**src/rtl/wait_ram_pkg.sv**
```systemverilog
// Shared types and constants for the wait-state RAM: FSM states,
// response-type encoding and the counter load helper.
// Optional feature macro: WAIT_RAM_PARITY_EN (per-byte even parity).
package wait_ram_pkg;

    localparam int WAIT_STATES_MAX = 15;

    typedef enum logic [1:0] {
        IDLE = 2'd0,
        WAIT = 2'd1,
        RESP = 2'd2
    } state_e;

    typedef enum logic [1:0] {
        RSP_READ  = 2'd0,
        RSP_WRITE = 2'd1,
        RSP_ERR   = 2'd2
    } rsp_e;

    // Value loaded into the 4-bit down-counter when a request is accepted.
    function automatic logic [3:0] wait_load(int n);
        if (n <= 0) begin
            return 4'd0;
        end
        if (n > WAIT_STATES_MAX) begin
            return 4'(WAIT_STATES_MAX - 1);
        end
        return 4'(n - 1);
    endfunction

    // A simultaneous read and write is a conflict and answers with an error.
    function automatic rsp_e decode_req(logic rd, logic wr);
        if (rd && wr) begin
            return RSP_ERR;
        end
        if (wr) begin
            return RSP_WRITE;
        end
        return RSP_READ;
    endfunction

endpackage

```
**src/rtl/wait_ram_if.sv**
```systemverilog
// Request/response bus between a requester (master) and wait_ram (slave).
interface wait_ram_if #(
    parameter int DATA_W = 8,
    parameter int ADDR_W = 8
) ();
    logic                  read;
    logic                  write;
    logic [ADDR_W-1:0]     addr;
    logic [DATA_W-1:0]     writedata;
    logic [DATA_W/8-1:0]   byteen;
    logic                  ready;
    logic [DATA_W-1:0]     readdata;
    logic                  err;

    modport master (
        output read, write, addr, writedata, byteen,
        input  ready, readdata, err
    );

    modport slave (
        input  read, write, addr, writedata, byteen,
        output ready, readdata, err
    );
endinterface

```
**src/rtl/wait_ram_array.sv**
```systemverilog
// Byte-lane storage for wait_ram: single port, synchronous byte-enabled
// write, asynchronous read. Contents are never reset.
// With WAIT_RAM_PARITY_EN defined, each byte carries an even-parity bit
// that is computed on write and checked on the asynchronous read path.
module wait_ram_array #(
    parameter int DATA_W = 8,
    parameter int ADDR_W = 8
) (
    input  logic                  clk,
    input  logic                  we,
    input  logic [ADDR_W-1:0]     addr,
    input  logic [DATA_W-1:0]     wdata,
    input  logic [DATA_W/8-1:0]   byteen,
    output logic [DATA_W-1:0]     rdata,
    output logic                  par_err
);
    localparam int LANES = DATA_W / 8;
    localparam int DEPTH = 1 << ADDR_W;

`ifdef WAIT_RAM_PARITY_EN
    logic [LANES-1:0] lane_err;
`endif

    genvar gi;
    generate
        for (gi = 0; gi < LANES; gi++) begin : g_lane
            logic [7:0] mem [DEPTH];

            // Commit this byte only when its enable is set.
            always_ff @(posedge clk) begin
                if (we && byteen[gi]) begin
                    mem[addr] <= wdata[gi*8 +: 8];
                end
            end

            assign rdata[gi*8 +: 8] = mem[addr];

`ifdef WAIT_RAM_PARITY_EN
            logic par_mem [DEPTH];

            // Parity bit travels with its byte: same enable, same edge.
            always_ff @(posedge clk) begin
                if (we && byteen[gi]) begin
                    par_mem[addr] <= ^wdata[gi*8 +: 8];
                end
            end

            assign lane_err[gi] = (^mem[addr]) != par_mem[addr];
`endif
        end
    endgenerate

`ifdef WAIT_RAM_PARITY_EN
    assign par_err = |lane_err;
`else
    assign par_err = 1'b0;
`endif

endmodule

```
**src/rtl/wait_ram.sv**
```systemverilog
// Wait-state RAM: answers each request with a one-cycle ready strobe
// WAIT_STATES cycles after acceptance (same cycle when WAIT_STATES = 0).
// Optional feature macro: WAIT_RAM_PARITY_EN (parity errors reported on err).
module wait_ram
    import wait_ram_pkg::*;
#(
    parameter int DATA_W      = 8,
    parameter int ADDR_W      = 8,
    parameter int WAIT_STATES = 0
) (
    input  logic      clk,
    input  logic      reset,
    wait_ram_if.slave bus
);
    localparam int         BE_W      = DATA_W / 8;
    localparam bit         ZERO_WAIT = (WAIT_STATES == 0);
    localparam logic [3:0] CNT_LOAD  = wait_load(WAIT_STATES);

    state_e              state_q, state_d;
    logic [3:0]          cnt_q, cnt_d;
    logic [ADDR_W-1:0]   addr_q, addr_d;
    logic [DATA_W-1:0]   wdata_q, wdata_d;
    logic [BE_W-1:0]     be_q, be_d;
    rsp_e                rtype_q, rtype_d;

    logic                ready;
    rsp_e                rsp_type;
    logic                mem_we;
    logic [ADDR_W-1:0]   mem_addr;
    logic [DATA_W-1:0]   mem_wdata;
    logic [BE_W-1:0]     mem_be;
    logic [DATA_W-1:0]   mem_rdata;
    logic                mem_par_err;

    // Next-state, request latching and response selection.
    always_comb begin
        state_d   = state_q;
        cnt_d     = cnt_q;
        addr_d    = addr_q;
        wdata_d   = wdata_q;
        be_d      = be_q;
        rtype_d   = rtype_q;
        ready     = 1'b0;
        rsp_type  = rtype_q;
        mem_addr  = addr_q;
        mem_wdata = wdata_q;
        mem_be    = be_q;

        case (state_q)
            IDLE: begin
                if (bus.read || bus.write) begin
                    if (ZERO_WAIT) begin
                        // Zero-wait: answer straight from the live bus.
                        ready     = 1'b1;
                        rsp_type  = decode_req(bus.read, bus.write);
                        mem_addr  = bus.addr;
                        mem_wdata = bus.writedata;
                        mem_be    = bus.byteen;
                    end else begin
                        addr_d  = bus.addr;
                        wdata_d = bus.writedata;
                        be_d    = bus.byteen;
                        rtype_d = decode_req(bus.read, bus.write);
                        cnt_d   = CNT_LOAD;
                        state_d = (WAIT_STATES == 1) ? RESP : WAIT;
                    end
                end
            end
            WAIT: begin
                cnt_d = cnt_q - 4'd1;
                if (cnt_q == 4'd1) begin
                    state_d = RESP;
                end
            end
            RESP: begin
                ready   = 1'b1;
                state_d = IDLE;
            end
            default: begin
                state_d = IDLE;
            end
        endcase

        // Reset aborts any response, including its memory write.
        if (reset) begin
            ready = 1'b0;
        end
    end

    assign mem_we = ready && (rsp_type == RSP_WRITE);

    assign bus.ready    = ready;
    assign bus.readdata = (ready && rsp_type == RSP_READ) ? mem_rdata : '0;
    assign bus.err      = ready && ((rsp_type == RSP_ERR) ||
                                    (rsp_type == RSP_READ && mem_par_err));

    // State register and latched request.
    always_ff @(posedge clk) begin
        if (reset) begin
            state_q <= IDLE;
            cnt_q   <= 4'd0;
            addr_q  <= '0;
            wdata_q <= '0;
            be_q    <= '0;
            rtype_q <= RSP_READ;
        end else begin
            state_q <= state_d;
            cnt_q   <= cnt_d;
            addr_q  <= addr_d;
            wdata_q <= wdata_d;
            be_q    <= be_d;
            rtype_q <= rtype_d;
        end
    end

    wait_ram_array #(
        .DATA_W (DATA_W),
        .ADDR_W (ADDR_W)
    ) u_array (
        .clk     (clk),
        .we      (mem_we),
        .addr    (mem_addr),
        .wdata   (mem_wdata),
        .byteen  (mem_be),
        .rdata   (mem_rdata),
        .par_err (mem_par_err)
    );

endmodule

```
**src/flat_wrapper.sv**
```systemverilog
// flat-port wrapper written by rule: the top's interface ports become plain ports
module wait_ram_flat import wait_ram_pkg::*;
#(
    parameter int DATA_W      = 8,
    parameter int ADDR_W      = 8,
    parameter int WAIT_STATES = 0
)
  (clk, reset, bus_read, bus_write, bus_addr, bus_writedata, bus_byteen, bus_ready, bus_readdata, bus_err);
  wait_ram_if #(.DATA_W(DATA_W), .ADDR_W(ADDR_W)) bus_i ();
  input  logic clk;
  input  logic reset;
  input wire logic [$bits(bus_i.read)-1:0] bus_read;
  input wire logic [$bits(bus_i.write)-1:0] bus_write;
  input wire logic [$bits(bus_i.addr)-1:0] bus_addr;
  input wire logic [$bits(bus_i.writedata)-1:0] bus_writedata;
  input wire logic [$bits(bus_i.byteen)-1:0] bus_byteen;
  output wire logic [$bits(bus_i.ready)-1:0] bus_ready;
  output wire logic [$bits(bus_i.readdata)-1:0] bus_readdata;
  output wire logic [$bits(bus_i.err)-1:0] bus_err;
  assign bus_i.read = bus_read;
  assign bus_i.write = bus_write;
  assign bus_i.addr = bus_addr;
  assign bus_i.writedata = bus_writedata;
  assign bus_i.byteen = bus_byteen;
  assign bus_ready = bus_i.ready;
  assign bus_readdata = bus_i.readdata;
  assign bus_err = bus_i.err;
  wait_ram #(.DATA_W(DATA_W), .ADDR_W(ADDR_W), .WAIT_STATES(WAIT_STATES)) u_core (.clk(clk), .reset(reset), .bus(bus_i));
endmodule
```
**config.mk**
```make
export PLATFORM = asap7
export DESIGN_NAME = wait_ram_flat
export DESIGN_NICKNAME = d
export VERILOG_FILES = /design/src/rtl/wait_ram_pkg.sv /design/src/rtl/wait_ram_if.sv /design/src/rtl/wait_ram_array.sv /design/src/rtl/wait_ram.sv /design/src/flat_wrapper.sv
export SDC_FILE = /design/constraint.sdc
export NUM_CORES = 2
export LEC_CHECK = 0
export BUFFER_PORTS_ARGS = -buffer_cell BUFx2_ASAP7_75t_R
export CORE_MARGIN = 1
export CORE_UTILIZATION = 60
export CORNER = WC
export DETAILED_ROUTE_END_ITERATION = 16
export GPL_ROUTABILITY_DRIVEN = 0
export PLACE_DENSITY = 0.78
export SYNTH_ARGS = -nofsm -noshare
export SYNTH_HDL_FRONTEND = slang
export SYNTH_SLANG_ARGS = --single-unit
```
**constraint.sdc**
```tcl
# times in ps, capacitances in fF
create_clock -name clk -period 670 [get_ports clk]
set_clock_uncertainty 10 [all_clocks]
set_input_delay 67 -clock clk [delete_from_list [all_inputs] [get_ports clk]]
set_output_delay 67 -clock clk [all_outputs]
set_load 10 [all_outputs]
```
==> impl_results.md <==
* Cell row count at 175
* Xor/xnor share of the synthesized area at 0
* Die area at 0.00245 sq mm
* Setup CP Type: in2out
* Filler Cell Count at 10.6k
* Drt wl/cell at 3.15 um
* Family with the most delay on the worst path: compound AO/OA/AOI/OAI gates
* Max Fclk at 1280 MHz
* Root buffer cell: BUFx16f
* Adder-Cell Fraction of Synth Area at 0
* Hold depth at 4
* Core area at 0.00225 sq mm
* Crit path time final at 781 ps
* Placed Cells at 10.3k
* Biggest regs: u_core.u_array.g_lane.mem x2048
* Area added between synthesis and finish at 6.05%
* Failing checks: setup timing
* H-tree depth at 3
* Syn Std Cell Area at 0.00136 sq mm
* HP Class: in2reg
* Slew headroom at 0.307
* Period utilization at 1.17
* Cts bufs inserted at 111
* Max_cap viols at 0
* Number of cells on the critical path at 14
* Simple-Gate Fraction of Synth Area at 0.205
* Status: complete, but fails checks
* Initial DRC count at 2824
* Min setup slack post-route at -111 ps
* Drt drc at 0
* Clock Tree Buf Depth at 3
* # diodes at 0
* Yosys top cell by area: DFFHQNx1
* Combinational share of power at 0.094
* CP dominant cell by count: BUFx6f
* Syn Inst Count at 10.1k
* FF-to-FF path depth at 4
* Antenna Nets Post-Route at 0
* Number of global-route vias before repair at 81.5k
* Critical path buffers and inverters at 6
* CP Data Required Time at 593 ps
* Vias/cell at 8.98
* VDD IR max at 2.98 mV
* DR pass1 iterations at 5
* I/O Buffers at 30
* Largest register FFs at 2048
* Worst path max stage delay at 69 ps
* Vias post-DR at 94.4k
* Yosys warns at 1
* Post-route setup TNS at -786 ps
* GRT Total Usage at 0.157
* Int Pwr at 4740 uW
* Final hold violation count at 0
* RSZ-0062 raised after global routing: yes
* Synthesized area per cell at 0.134 sq um
* Starting Density at 0.604
* Switching power of the nets at 1360 uW
* Largest Register: u_core.u_array.g_lane.mem
* # setup viols final at 8
* Switching share of power at 0.222
* Primary FF master, synth: DFFHQNx1
* CP endpoint kind: output pin
* Crit path cell chain: BUFx2 > OA21x2 > BUFx2 > BUFx6f > BUFx6f > BUFx10 > AND2x2 > AO21x1 > OA21x2 > AO21x1 > OA211x2 > OAI21x1 > AO31x2 > BUFx6f
* Clock sink total at 2048
* Clock Latency Late Sink at 145 ps
* Critical-path maximum fanout at 38
* IO Pins at 31
* Leak Pwr at 19.9 uW
* Final slew viol count at 0
* Post-synth top area share at 0.440
* Crit path launch type: primary input
* Slowest-stage cell, CP: OA211x2
* Hold buffers post-CTS at 0
* WL final at 33200 um
* #FFs+latches synth at 2048
* Syn nets at 10.1k
* Area contributors post-synth: DFFHQNx1 44%, AO21x1 13%, OA21x2 8.4%, NAND2x1 8.0%, NOR2x1 6.5%
* Fin nets at 10.0k
* Fin cells at 10.5k
* Post-detail-place hpwl at 22900 um
* Main combinational cell family by area after synthesis: compound AO/OA/AOI/OAI gates
* Worst-Margin Slew at 222 ps
* Complex-gate fraction of the synthesized area at 0.294
* CP Data Arrival Time at 704 ps
* Sequential share of power at 0.480
* Grt ovf at 0
* Layout cell share with drive strength beyond 1 at 0.284
* Die X at 49.5 um
* Top post-synthesis cells by count: 2048 x DFFHQNx1, 1941 x AO21x1, 1239 x NAND2x1
* Largest net degree at the start of global routing at 56
* Async SR Flop Fraction at 0
* Synth unique cells at 42
* TritonCTS clock tree: done
* Cell with the most instances after synthesis: DFFHQNx1
* Clk pwr share at 0.425
* Die H at 49.5 um
* Post-synthesis sequential area ratio at 0.440
* First-pass GRT wire length at 48600 um
* Reg clk slew, reported paths at 21 ps
* Power per cell area at 4250 mW/mm^2
cells in the final DEF, fill, tap and decap left out, types with 41 or more instances in the layout:
master       n
AOI21x1     85
BUFx6f     294
OA211x2    148
AO221x1    328
BUFx5       48
OA21x2    1121
AND2x4      41
BUFx24     117
AO32x1      57
OR2x2       45
BUFx2      293
OR3x1       68
AND2x2     407
INVx1       96
BUFx3      129
AO21x1    1941
NAND2x1   1238
AND4x1      60
AND3x1     104
NOR2x1    1007
DFFHQNx1  2048
layout make-up:
type,count,area [sq um],share of cell area
sequential,2048,597,0.415
inverter,97,4.29,0.00298
clock inverter,32,4.08,0.00284
clock buffer,168,59.7,0.0415
timing repair buffer,761,82.4,0.0573
multi-input combinational,6976,678,0.471
tap,438,12.8,0.00888
power groups by stage:
stage | clock [uW] | sequential, uW | combinational (uW)
after floorplan | 0 | 3030 | 431
after global placement | 0 | 3030 | 560
after detailed placement | 0 | 3030 | 562
after CTS | 2600 | 2940 | 567
after global routing | 2680 | 2940 | 592
final | 2600 | 2940 | 577
per-layer routing:
metal / vias to the layer above / wire length (um) / track usage
M1: 34500 / - / -
M2: 52200 / 11300 / 0.374
M3: 7279 / 16200 / 0.322
M4: 423 / 4990 / 0.0487
M5: 12 / 602 / 0.0194
M6: 2 / 11 / 0
M7: - / 0 / 0
repair_timing:
action,in CTS,in global routing
pin swaps,27,13
endpoints found under the hold margin,0,0
setup buffers,11,4
resized for setup,39,20
gates cloned,0,1
setup endpoints to repair,8,8
tightest hold or removal path, cell delays in order:
cell    delay [ps]
BUFx2           23
AND2x2          33
BUFx6f          38
AO21x1          41
worst paths after layout:
path | start | slack (ps) | end
setup / recovery | bus_read | -111 | bus_readdata[3]
hold / removal | bus_writedata[1] | 28 | u_core.u_array.g_lane[0].mem[59][1]$_DFFE_PP_
setup reg to reg | u_core.u_array.g_lane[0].mem[45][3]$_DFFE_PP_ | 449 | u_core.u_array.g_lane[0].mem[45][3]$_DFFE_PP_
hold reg to reg | u_core.u_array.g_lane[0].mem[188][4]$_DFFE_PP_ | 86 | u_core.u_array.g_lane[0].mem[188][4]$_DFFE_PP_
kinds of logic (layout without fill, tap and decap cells):
kind of cell | Yosys count | in the layout
flip-flops | 2048 | 2048
buffers and inverters | 1084 | 1058
AND/OR/NAND/NOR | 3086 | 3086
AO/OA/AOI/OAI | 3890 | 3890
per-stage QoR:
stage / worst slack (ps) / area [sq um] / power, uW / utilization / hold WS (ps)
global placement: -141 / 1370 / 3590 / 0.611 / 85.8
detailed placement: -141 / 1370 / 3590 / 0.611 / 86.0
global route: -107 / 1440 / 6210 / 0.641 / 14.8
finish: -111 / 1440 / 6120 / 0.641 / 27.6
CTS: -108 / 1440 / 6100 / 0.640 / 3.46
floorplan: 45.9 / 1360 / 3460 / - / 83.9
Note: power is estimated with default switching activity, not from simulation.
